[config.mk]
export PLATFORM = asap7
export DESIGN_NAME = uart_tx_fifo
export DESIGN_NICKNAME = d
export VERILOG_FILES = /design/src/rtl/uart_tx_fifo.sv
export SDC_FILE = /design/constraint.sdc
export NUM_CORES = 1
export LEC_CHECK = 0
export BUFFER_PORTS_ARGS = -buffer_cell BUFx4_ASAP7_75t_R
export CAP_MARGIN = 30
export CORE_UTILIZATION = 35
export CORNER = BC
export DETAILED_ROUTE_END_ITERATION = 16
export GPL_ROUTABILITY_DRIVEN = 0
export GPL_TIMING_DRIVEN = 0
export SLEW_MARGIN = 20
export SYNTH_ARGS = -nofsm -noshare
export SYNTH_HDL_FRONTEND = slang
export SYNTH_SLANG_ARGS = --single-unit
export TNS_END_PERCENT = 30
[constraint.sdc]
# times in ps, capacitances in fF
create_clock -name clk -period 330 [get_ports clk]
set_input_delay 16.5 -clock clk [delete_from_list [all_inputs] [get_ports clk]]
set_output_delay 16.5 -clock clk [all_outputs]
set_load 0.5 [all_outputs]
[src/rtl/uart_tx_fifo.sv]
// UART transmitter with baud tick generator, runtime frame format (parity, stop bits)
// and a small valid/ready input FIFO.
module uart_tx_fifo #(
   parameter int DBIT    = 8,
   parameter int OS      = 16,
   parameter int DIV_W   = 16,
   parameter int FIFO_AW = 2
) (
   input  logic               clk,
   input  logic               reset,
   input  logic [DIV_W-1:0]   baud_div,
   input  logic [1:0]         parity_mode,
   input  logic               two_stop,
   input  logic [DBIT-1:0]    tx_data,
   input  logic               tx_valid,
   output logic               tx_ready,
   output logic               tx,
   output logic               tx_busy,
   output logic               tx_done_tick,
   output logic [FIFO_AW:0]   fifo_count
);
   localparam int DEPTH = 1 << FIFO_AW;
   localparam int SW    = $clog2(2 * OS);
   localparam int NW    = $clog2(DBIT);
   localparam logic [FIFO_AW:0] FULL    = DEPTH[FIFO_AW:0];
   localparam logic [SW-1:0]    S_LAST  = SW'(OS - 1);
   localparam logic [SW-1:0]    S_LAST2 = SW'(2 * OS - 1);
   localparam logic [NW-1:0]    N_LAST  = NW'(DBIT - 1);

   localparam logic [2:0] IDLE   = 3'd0;
   localparam logic [2:0] START  = 3'd1;
   localparam logic [2:0] DATA   = 3'd2;
   localparam logic [2:0] PARITY = 3'd3;
   localparam logic [2:0] STOP   = 3'd4;

   logic [DBIT-1:0]    mem [DEPTH];
   logic [FIFO_AW-1:0] wptr, rptr;
   logic               push, pop;

   logic [2:0]         state;
   logic [DIV_W-1:0]   bc;
   logic               s_tick;
   logic [SW-1:0]      s_cnt;
   logic [NW-1:0]      n_cnt;
   logic [DBIT-1:0]    b_reg;
   logic               par_reg;
   logic [1:0]         pmode_reg;
   logic               two_stop_reg;
   logic               par_en;
   logic               par_bit;
   logic               tx_next;

   assign tx_ready = (fifo_count != FULL);
   assign push     = tx_valid & tx_ready;
   assign pop      = (state == IDLE) && (fifo_count != '0);
   assign tx_busy  = (state != IDLE);
   assign s_tick   = (bc == baud_div);
   assign par_en   = (pmode_reg == 2'b01) || (pmode_reg == 2'b10);
   assign par_bit  = (pmode_reg == 2'b10) ? ~par_reg : par_reg;

   always_ff @(posedge clk) begin
      if (push) mem[wptr] <= tx_data;
   end

   always_ff @(posedge clk) begin
      if (reset) begin
         wptr       <= '0;
         rptr       <= '0;
         fifo_count <= '0;
      end else begin
         if (push) wptr <= wptr + FIFO_AW'(1);
         if (pop)  rptr <= rptr + FIFO_AW'(1);
         case ({push, pop})
            2'b10:   fifo_count <= fifo_count + (FIFO_AW + 1)'(1);
            2'b01:   fifo_count <= fifo_count - (FIFO_AW + 1)'(1);
            default: fifo_count <= fifo_count;
         endcase
      end
   end

   // tx is registered from the current state, so the line lags the FSM by one clock
   always_comb begin
      tx_next = 1'b1;
      case (state)
         START:   tx_next = 1'b0;
         DATA:    tx_next = b_reg[0];
         PARITY:  tx_next = par_bit;
         default: tx_next = 1'b1;
      endcase
   end

   always_ff @(posedge clk) begin
      if (reset) begin
         state        <= IDLE;
         bc           <= '0;
         s_cnt        <= '0;
         n_cnt        <= '0;
         b_reg        <= '0;
         par_reg      <= 1'b0;
         pmode_reg    <= '0;
         two_stop_reg <= 1'b0;
         tx           <= 1'b1;
         tx_done_tick <= 1'b0;
      end else begin
         tx           <= tx_next;
         tx_done_tick <= 1'b0;
         bc           <= s_tick ? '0 : bc + DIV_W'(1);
         case (state)
            IDLE: begin
               // bc restarts here so the start bit gets a full bit period
               if (pop) begin
                  b_reg        <= mem[rptr];
                  par_reg      <= ^mem[rptr];
                  pmode_reg    <= parity_mode;
                  two_stop_reg <= two_stop;
                  s_cnt        <= '0;
                  n_cnt        <= '0;
                  bc           <= '0;
                  state        <= START;
               end
            end
            START: begin
               if (s_tick) begin
                  if (s_cnt == S_LAST) begin
                     s_cnt <= '0;
                     state <= DATA;
                  end else begin
                     s_cnt <= s_cnt + SW'(1);
                  end
               end
            end
            DATA: begin
               if (s_tick) begin
                  if (s_cnt == S_LAST) begin
                     s_cnt <= '0;
                     b_reg <= b_reg >> 1;
                     if (n_cnt == N_LAST) state <= par_en ? PARITY : STOP;
                     else                 n_cnt <= n_cnt + NW'(1);
                  end else begin
                     s_cnt <= s_cnt + SW'(1);
                  end
               end
            end
            PARITY: begin
               if (s_tick) begin
                  if (s_cnt == S_LAST) begin
                     s_cnt <= '0;
                     state <= STOP;
                  end else begin
                     s_cnt <= s_cnt + SW'(1);
                  end
               end
            end
            STOP: begin
               if (s_tick) begin
                  if (s_cnt == (two_stop_reg ? S_LAST2 : S_LAST)) begin
                     s_cnt        <= '0;
                     tx_done_tick <= 1'b1;
                     state        <= IDLE;
                  end else begin
                     s_cnt <= s_cnt + SW'(1);
                  end
               end
            end
            default: state <= IDLE;
         endcase
      end
   end
endmodule

==> flow_summary.ini, run 1 <==
[layout]
fill_cells = 914
drive_above_1_share_pct = 41.6
syn_to_final_growth_pct = 14.1
final_nets = 578
n_antenna_cell = 0
largest_reg_flops = 32

[clock_network]
htree_levels = 3
cts_buffers = 9
cts_tree = done
insertion_delay_ps = 48
path_clk_slew_ps = 19
clock_sinks = 82
clockRootBuffer = BUFx4
clock_path_buffers = 2

[detailed_routing]
drt_iter0_markers = 76
viasPerCell = 6.73
ant_nets = 0
drt_wl_total_um = 1190
drt-wirelength-per-cell_um = 1.83
drc = 0
route.vias.total = 4384
first_pass_iters = 3

[yosys]
yosys_warnings = 1
syn-num-nets = 512
synth.distinct_cells = 33
synthesis.area_um2 = 67.1
syn_area_per_cell_um2 = 0.139
ys_seq_area_share_pct = 35.6
ys_ff_latch = 82
synthCells = 482

[floorplan]
io_pins = 37
die_x_um = 15.8
core_um2 = 186
row_count = 50
start_util_pct = 36.1
die_h_um = 15.8
dieArea_um2 = 251

[setup_path]
cp-start-kind = flip-flop
crit_type = flip-flop to flip-flop
cp-end-kind = flip-flop
required_ps = 370
worstReg2RegStart = bc[0]$_SDFF_PP0_
crit_top_cell = OR5x1
critical_path.startpoint = bc[0]$_SDFF_PP0_
path_cells = OR5x2, OR5x1, OR5x1, OR3x1, XOR2x2, AND2x4
worstPathArrival_ps = 306
cp_slowest_cell = DFFHQNx1
path_max_fanout = 6
slowest_delay_ps = 53

[job]
drv_cap = 0

[sta]
rsz0062_at_grt = no
fin_hold_ws_ps = 1.56
finalCritPeriodShare_pct = 80.4
worst_pin_slew_ps = 54.7
post-route-min-period_ps = 265
hold_viol = 0
drv_slew = 0
relSlewSlack_pct = 82.9
skew_ps = 3.16
setup_viol = 0
fmax_mhz = 3770
tns_ps = 0

[global_routing]
grt_pass1_wl_um = 1980
grt_start_max_net_pins = 13
grt_pass1_vias = 4333
grt_use_total_pct = 6.12
grt_overflow = 0

[min_path]
min_path_type = primary input to flip-flop
min-delay-start = reset

[placed_design]
dp_hpwl_um = 915
io_buffer_count = 35

[pwr]
ir_worst_vdd_mv = 4.37
p_leak_nw = 45.7
power.density_nw_per_um2 = 22600

[status]
run_status = completed
## Yosys cell counts
library cell | instances | area share (%)
AND2x2 | 29 | 3.8
INVx1 | 35 | 2.3
AND2x4 | 1 | 0.22
OA31x2 | 5 | 1.6
AND3x1 | 30 | 3.9
NOR2x1 | 43 | 5.6
OA21x2 | 13 | 2.0
OR2x4 | 2 | 0.35
AO31x2 | 2 | 0.70
AOI211x1 | 15 | 3.9
XOR2x2 | 23 | 5.5
AO221x1 | 1 | 0.22
OAI21x1 | 6 | 1.0
OR3x1 | 15 | 2.0
OR4x1 | 2 | 0.30
OR2x2 | 2 | 0.26
AO211x2 | 22 | 7.6
AO32x1 | 1 | 0.17
OA211x2 | 22 | 3.8
AOI221x1 | 3 | 0.91
OR5x1 | 9 | 1.6
BUFx2 | 28 | 3.0
OR3x4 | 1 | 0.20
AND5x1 | 3 | 0.52
XNOR2x2 | 8 | 1.9
AOI21x1 | 10 | 1.7
NAND2x1 | 19 | 2.5
AO21x1 | 44 | 5.7
DFFHQNx1 | 82 | 36
AND4x1 | 3 | 0.46
OR5x2 | 1 | 0.20
INVx2 | 1 | 0.087
NOR3x1 | 1 | 0.24
## worst max-delay path: cells and delay by family (launching register included)
kind          cells  cell delay, ps
simple gates      5             177
flops             1              53
xor+xnor          1              27
## cells in the final DEF, fill, tap and decap left out, drive strengths merged, types with 19 or more instances in the layout
master	count
AND2	30
AND3	30
AO21	44
AO211	22
BUF	95
DFFHQN	82
INV	38
NAND2	19
NOR2	43
OA211	22
XOR2	23
## routing by layer
layer | track usage [%] | vias to the layer above | wire length, um
M1 | - | 1831 | -
M2 | 13.6 | 2386 | 499
M3 | 12.6 | 129 | 601
M4 | 1.45 | 38 | 51
M5 | 1.98 | 0 | 38
M6 | 0 | 0 | 0
M7 | 0 | - | 0
## logic make-up after synthesis
logic type | after synthesis | synth area share (%)
buf+inv | 64 | 5.41
flops | 82 | 35.6
simple gates | 161 | 22.0
xor+xnor | 31 | 7.41
compound gates | 144 | 29.5
## stage by stage
| stage | total power [W] | utilization [%] | std cells | worst slack [ps] | area (um^2) |
|---|---|---|---|---|---|
| after floorplan | 0.00141 | - | 482 | 72.2 | 67.1 |
| after global placement | 0.00150 | 39.6 | 617 | 62.6 | 73.6 |
| after detailed placement | 0.00151 | 39.6 | 617 | 61.9 | 73.6 |
| after CTS | 0.00173 | 41.2 | 651 | 64.5 | 76.5 |
| after global routing | 0.00179 | 41.2 | 651 | 58.1 | 76.5 |
| final | 0.00173 | 41.2 | 651 | 64.7 | 76.5 |
## path summary, 6_finish.rpt
kind	slack [ps]	cells after the start	end
setup / recovery	65	6	bc[15]$_SDFF_PP0_
hold reg to reg	41	1	s_cnt[3]$_SDFFE_PP0P_
setup reg to reg	65	6	bc[15]$_SDFF_PP0_
hold / removal	2	3	s_cnt[3]$_SDFFE_PP0P_
## final cells by class
type / count / area (um^2) / share of cell area [%]
multi-input combinational: 336 / 39.6 / 51.7
sequential: 82 / 23.9 / 31.2
timing repair buffer: 55 / 5.03 / 6.57
tap: 100 / 2.92 / 3.81
buffer: 28 / 2.04 / 2.67
inverter: 36 / 1.59 / 2.08
clock buffer: 12 / 1.34 / 1.75
clock inverter: 2 / 0.146 / 0.191
## power breakdown
part           switching (W)  total, W  internal, W
Combinational       0.000410  0.000861     0.000451
Sequential         0.0000875  0.000639     0.000551
Clock               0.000128  0.000227    0.0000998
Total               0.000625   0.00173      0.00110
## repair_timing
action | in CTS | in global routing
hold endpoints to repair | 37 | 0
setup buffers | 0 | 0
gates resized for setup | 0 | 0
endpoints found under the setup margin | 0 | 0
hold buffers | 20 | 0
(Power assumes the default switching activity.)
==> run 2, diff against run 1 <==
==> constraint.sdc (replaced) <==
# times in ps, capacitances in fF
create_clock -name clk -period 230 [get_ports clk]
set_input_delay 11.5 -clock clk [delete_from_list [all_inputs] [get_ports clk]]
set_output_delay 11.5 -clock clk [all_outputs]
set_load 0.5 [all_outputs]
==> run 2 against run 1 <==
Clock-buffer cell count up 3. Register-to-register slack worse by 64 ps. Maximum frequency up 16%. Total power up 54%. Cell count up 3.4%. Hold slack better by 1.3 ps. Largest cell class unchanged. Worst setup slack worse by 64 ps. Clock power up 100%.
==> flow_summary.ini, run 2 (same netlist as run 1, synthesis figures left out) <==
[floorplan]
start_util_pct = 36.1
io_pins = 37
row_count = 50
core_um2 = 186
die_h_um = 15.8
die_x_um = 15.8
dieArea_um2 = 251

[placed_design]
post-place-cells = 617
dp_hpwl_um = 923
placed_area_um2 = 73.6
io_buffer_count = 35

[layout]
final_util_pct = 43.0
syn_to_final_growth_pct = 19.2
layout_commonest_cell = DFFHQNx1
final_area_um2 = 80.0
seq_area_um2 = 23.9
drive_above_1_share_pct = 44.9
n_antenna_cell = 0
multiInputGateArea_um2 = 40.3
mostFrequentLayoutCells = DFFHQNx1 (80), AO21x1 (44), BUFx4 (44)
fill_cells = 932
final_nets = 598
final_cells = 673
largest_reg_flops = 32

[setup_path]
required_ps = 273
worstPathArrival_ps = 272
crit_type = flip-flop to flip-flop
path_cells = OR5x2, OR5x1, OR5x1, OR3x1, XOR2x2, AND2x4
path_delay_family = simple AND/OR/NAND/NOR gates
cp-end-kind = flip-flop
path_max_fanout = 4
crit_top_cell = OR5x1
cp-start-kind = flip-flop
slowest_delay_ps = 44
timing.critical_path.buf_inv = 0
cp_slowest_cell = DFFHQNx2

[clock_network]
clock_sinks = 82
cts_tree = done
cts_buffers = 9
clock_path_buffers = 2
path_clk_slew_ps = 19
htree_levels = 3
clockRootBuffer = BUFx4
insertion_delay_ps = 49

[sta]
post-route-min-period_ps = 229
rsz0062_at_grt = yes
skew_ps = 3.52
tns_ps = 0
hold_viol = 0
fmax_mhz = 4360
worst_pin_slew_ps = 45.7
finalCritPeriodShare_pct = 99.6
drv_slew = 0
setup_viol = 0
relSlewSlack_pct = 85.7
fin_hold_ws_ps = 2.86

[global_routing]
grt.busiest_layer = M3
grt_use_total_pct = 6.28
grt_overflow = 0
grt_pass1_wl_um = 2020
grt_util_m3_pct = 13.4
m2_usage_pct = 13.0
m4_usage_pct = 2.08
grt_start_max_net_pins = 14
grt_pass1_vias = 4382

[pwr]
p_switching_w = 0.000922
ir_worst_vdd_mv = 8.06
p_leak_nw = 49.9
seq_power_share_pct = 34.2
power_frac_comb_pct = 48.6
clkPwrFrac_pct = 17.3
internal-power_w = 0.00174
power.density_nw_per_um2 = 33300
switching_share_pct = 34.6

[detailed_routing]
viasPerCell = 6.71
drt-wirelength-per-cell_um = 1.84
drt_wl_total_um = 1240
route.vias.total = 4515
drc = 0
first_pass_iters = 2
ant_nets = 0
drt_iter0_markers = 23

[status]
run_status = completed

[min_path]
min_path_type = primary input to flip-flop

[job]
drv_cap = 0
==> run 2: cell count changes in the layout (fill, tap and decap cells not counted), sizes merged <==
cell / delta
AOI21: +1
BUF: +22
INV: -1
==> run 2: repair_timing <==
item                                    4_1_cts  5_1_grt
gates resized for setup                       6       12
hold endpoints to repair                     41        2
hold buffers                                 21        2
setup buffers                                10        7
endpoints found under the setup margin       20       24
pin swaps                                     2        7
cloned                                        0        1
==> run 2: cell type report <==
type,count,share of cell area [%]
Tap cell,100,3.65
Clock buffer,15,2.92
Timing Repair Buffer,75,8.42
Inverter,36,2.01
Multi-Input combinational cell,337,50.3
Buffer,27,2.64
Clock inverter,1,0.0912
Sequential cell,82,29.9
==> run 2: worst paths after layout <==
path	startpoint	endpoint	slack [ps]	depth (start not counted)
hold / removal	reset	s_cnt[4]$_SDFFE_PP0P_	3	4
hold reg to reg	s_cnt[3]$_SDFFE_PP0P_	s_cnt[3]$_SDFFE_PP0P_	42	1
setup reg to reg	bc[1]$_SDFF_PP0_	bc[15]$_SDFF_PP0_	0.9	6
setup / recovery	bc[1]$_SDFF_PP0_	bc[15]$_SDFF_PP0_	0.9	6
==> run 2: through the flow <==
step / setup WS [ps] / power [W]
2_1_floorplan: -17.1 / 0.00202
3_3_place_gp: -26.5 / 0.00216
3_5_place_dp: -26.9 / 0.00217
4_1_cts: -5.86 / 0.00265
5_1_grt: -2.97 / 0.00275
6_report: 0.873 / 0.00266
==> run 2: per-layer routing <==
metal | share of wire (%) | wire length, um
M2 | 41 | 503
M3 | 52 | 641
M4 | 4.5 | 56
M5 | 3.1 | 39
M6 | 0 | 0
M7 | 0 | 0
==> run 2: power groups by stage <==
stage               combinational, W  clock [W]  sequential [W]
CTS                          0.00127   0.000464        0.000911
detailed placement           0.00123          0        0.000939
global route                 0.00135   0.000480        0.000919
global placement             0.00122          0        0.000939
floorplan                    0.00109          0        0.000926
finish                       0.00129   0.000460        0.000909
==> run 2: tightest hold or removal path, cell delays in order <==
cell	delay (ps)
BUFx2	10
BUFx2	20
AOI21x1	7
AO32x1	14
==> run 3, diff against run 2 <==
--- a/config.mk
+++ b/config.mk
@@ -7,6 +7,7 @@
 export LEC_CHECK = 0
 export BUFFER_PORTS_ARGS = -buffer_cell BUFx4_ASAP7_75t_R
 export CAP_MARGIN = 30
+export CORE_ASPECT_RATIO = 0.8
 export CORE_UTILIZATION = 35
 export CORNER = BC
 export DETAILED_ROUTE_END_ITERATION = 16
==> run 3 against run 2 <==
The flow now finishes with violations (negative setup slack). Highest routed layer unchanged. First-iteration DRC count grew to 2.7 times the previous value. Largest power group unchanged. Critical path depth is 1 higher. Non-clock buffer count is 3 lower. Core utilization is 0.42 points lower. Sequential power hardly changed. Cell count is 1.9% lower. Maximum frequency is 0.51% lower. Largest cell class unchanged. Cell area hardly changed. Wire length is 6.0% higher. Global-route usage is 0.27 points higher. Combinational power hardly changed.
==> flow_summary.ini, run 3 (same netlist as run 1, synthesis figures left out) <==
[setup_path]
worstPathArrival_ps = 278
cp-end-kind = flip-flop
path_max_fanout = 6
required_ps = 277
crit_type = flip-flop to flip-flop
worstRegToRegCells = 7
cp-start-kind = flip-flop

[layout]
seq_area_um2 = 23.9
syn_to_final_growth_pct = 19.1
multiInputGateArea_um2 = 40.3
mostFrequentLayoutCells = DFFHQNx1 (80), AO21x1 (44), BUFx4 (44)
fill_cells = 879
final_nets = 595
n_antenna_cell = 0
layout_commonest_cell = DFFHQNx1
largest_reg_flops = 32
drive_above_1_share_pct = 44.9

[detailed_routing]
drt_wl_total_um = 1310
wl_m4_um = 91
drt_iter0_markers = 62
viasPerCell = 6.99
drt-wirelength-per-cell_um = 1.99
ant_nets = 0
routedLengthm2_um = 591
wl_m3_um = 590
drc = 0
route.vias.total = 4613
first_pass_iters = 4

[clock_network]
cts_tree = done
cts_buffers = 9
clockRootBuffer = BUFx4
insertion_delay_ps = 51
clock_sinks = 82
path_clk_slew_ps = 22
clock_path_buffers = 2
htree_levels = 3

[sta]
relSlewSlack_pct = 85.3
fin_ws_ps = -0.295
skew_ps = 4.97
fmax_mhz = 4340
hold_viol = 0
post-route-min-period_ps = 230
tns_ps = -0.654
drv_slew = 0
worst_pin_slew_ps = 47.0
finalCritPeriodShare_pct = 100
rsz0062_at_grt = yes
fin_hold_ws_ps = 3.50
setup_viol = 3

[floorplan]
core_um2 = 188
start_util_pct = 35.8
die_x_um = 17.5
row_count = 45
io_pins = 37
dieArea_um2 = 251
die_h_um = 14.4

[global_routing]
grt_start_max_net_pins = 16
grt_use_total_pct = 6.55
grt_pass1_vias = 4356
grt_overflow = 0
grt_pass1_wl_um = 2130

[placed_design]
io_buffer_count = 35
dp_hpwl_um = 979

[min_path]
min_path_type = primary input to flip-flop
whs_path_depth = 3

[status]
run_status = finished, violations left
violations = negative setup slack

[pwr]
internal-power_w = 0.00173
seq_power_share_pct = 34.0
p_switching_w = 0.000948
switching_share_pct = 35.4
power.density_nw_per_um2 = 33500
clkPwrFrac_pct = 17.6
p_leak_nw = 49.6
ir_worst_vdd_mv = 7.06
power_frac_comb_pct = 48.4

[job]
drv_cap = 0
-- run 3: what timing repair did --
item / in CTS / in global routing
gates resized for setup: 10 / 9
pin swaps: 5 / 4
hold buffers: 22 / 1
setup buffers: 11 / 3
endpoints found under the hold margin: 42 / 1
setup endpoints to repair: 21 / 27
gates cloned: 0 / 1
-- run 3: layout make-up --
class,instances,area share [%]
inverter,36,2.01
clock buffer,13,2.63
multi-input combinational,337,50.4
timing repair buffer,72,8.10
tap,90,3.28
clock inverter,3,0.985
sequential,82,29.9
buffer,27,2.61
-- run 3: worst max-delay path: stages (launching register included) --
cell	delay, ps
DFFHQNx2	46
BUFx3	17
XOR2x2	23
AND4x1	23
AND5x2	33
AOI21x1	21
OR5x1	33
OA211x2	26
-- run 3: power by group through the flow --
stage | Clock [W] | Sequential, W | Combinational, W
after detailed placement | 0 | 0.000940 | 0.00123
after CTS | 0.000477 | 0.000910 | 0.00128
after floorplan | 0 | 0.000926 | 0.00109
final | 0.000472 | 0.000910 | 0.00130
after global placement | 0 | 0.000939 | 0.00122
after global routing | 0.000495 | 0.000919 | 0.00136
-- run 3: path summary, 6_finish.rpt --
check	start	end	slack (ps)
setup / recovery	bc[0]$_SDFF_PP0_	b_reg[1]$_SDFFE_PP0P_	-0.3
hold / removal	parity_mode[1]	pmode_reg[1]$_SDFFE_PP0P_	3
setup reg to reg	bc[0]$_SDFF_PP0_	b_reg[1]$_SDFFE_PP0P_	-0.3
hold reg to reg	s_cnt[3]$_SDFFE_PP0P_	s_cnt[3]$_SDFFE_PP0P_	42
-- run 3: per-layer routing --
| metal | up-vias | track usage (%) | part of all wire, % |
|---|---|---|---|
| M1 | 1869 | - | - |
| M2 | 2491 | 16.7 | 45 |
| M3 | 213 | 11.5 | 45 |
| M4 | 40 | 1.98 | 6.9 |
| M5 | 0 | 2.01 | 3.1 |
| M6 | 0 | 0 | 0 |
| M7 | - | 0 | 0 |
-- run 3: through the flow --
step           cell area (um^2)  power, W  std cells  util, %  setup WS (ps)
2_1_floorplan              67.1   0.00202        482        -          -17.1
3_3_place_gp               73.3   0.00216        607     39.1          -32.8
3_5_place_dp               73.3   0.00217        607     39.1          -32.8
4_1_cts                    79.3   0.00267        656     42.3         -0.287
5_1_grt                    79.9   0.00277        660     42.6          -3.36
6_report                   79.9   0.00268        660     42.6         -0.295
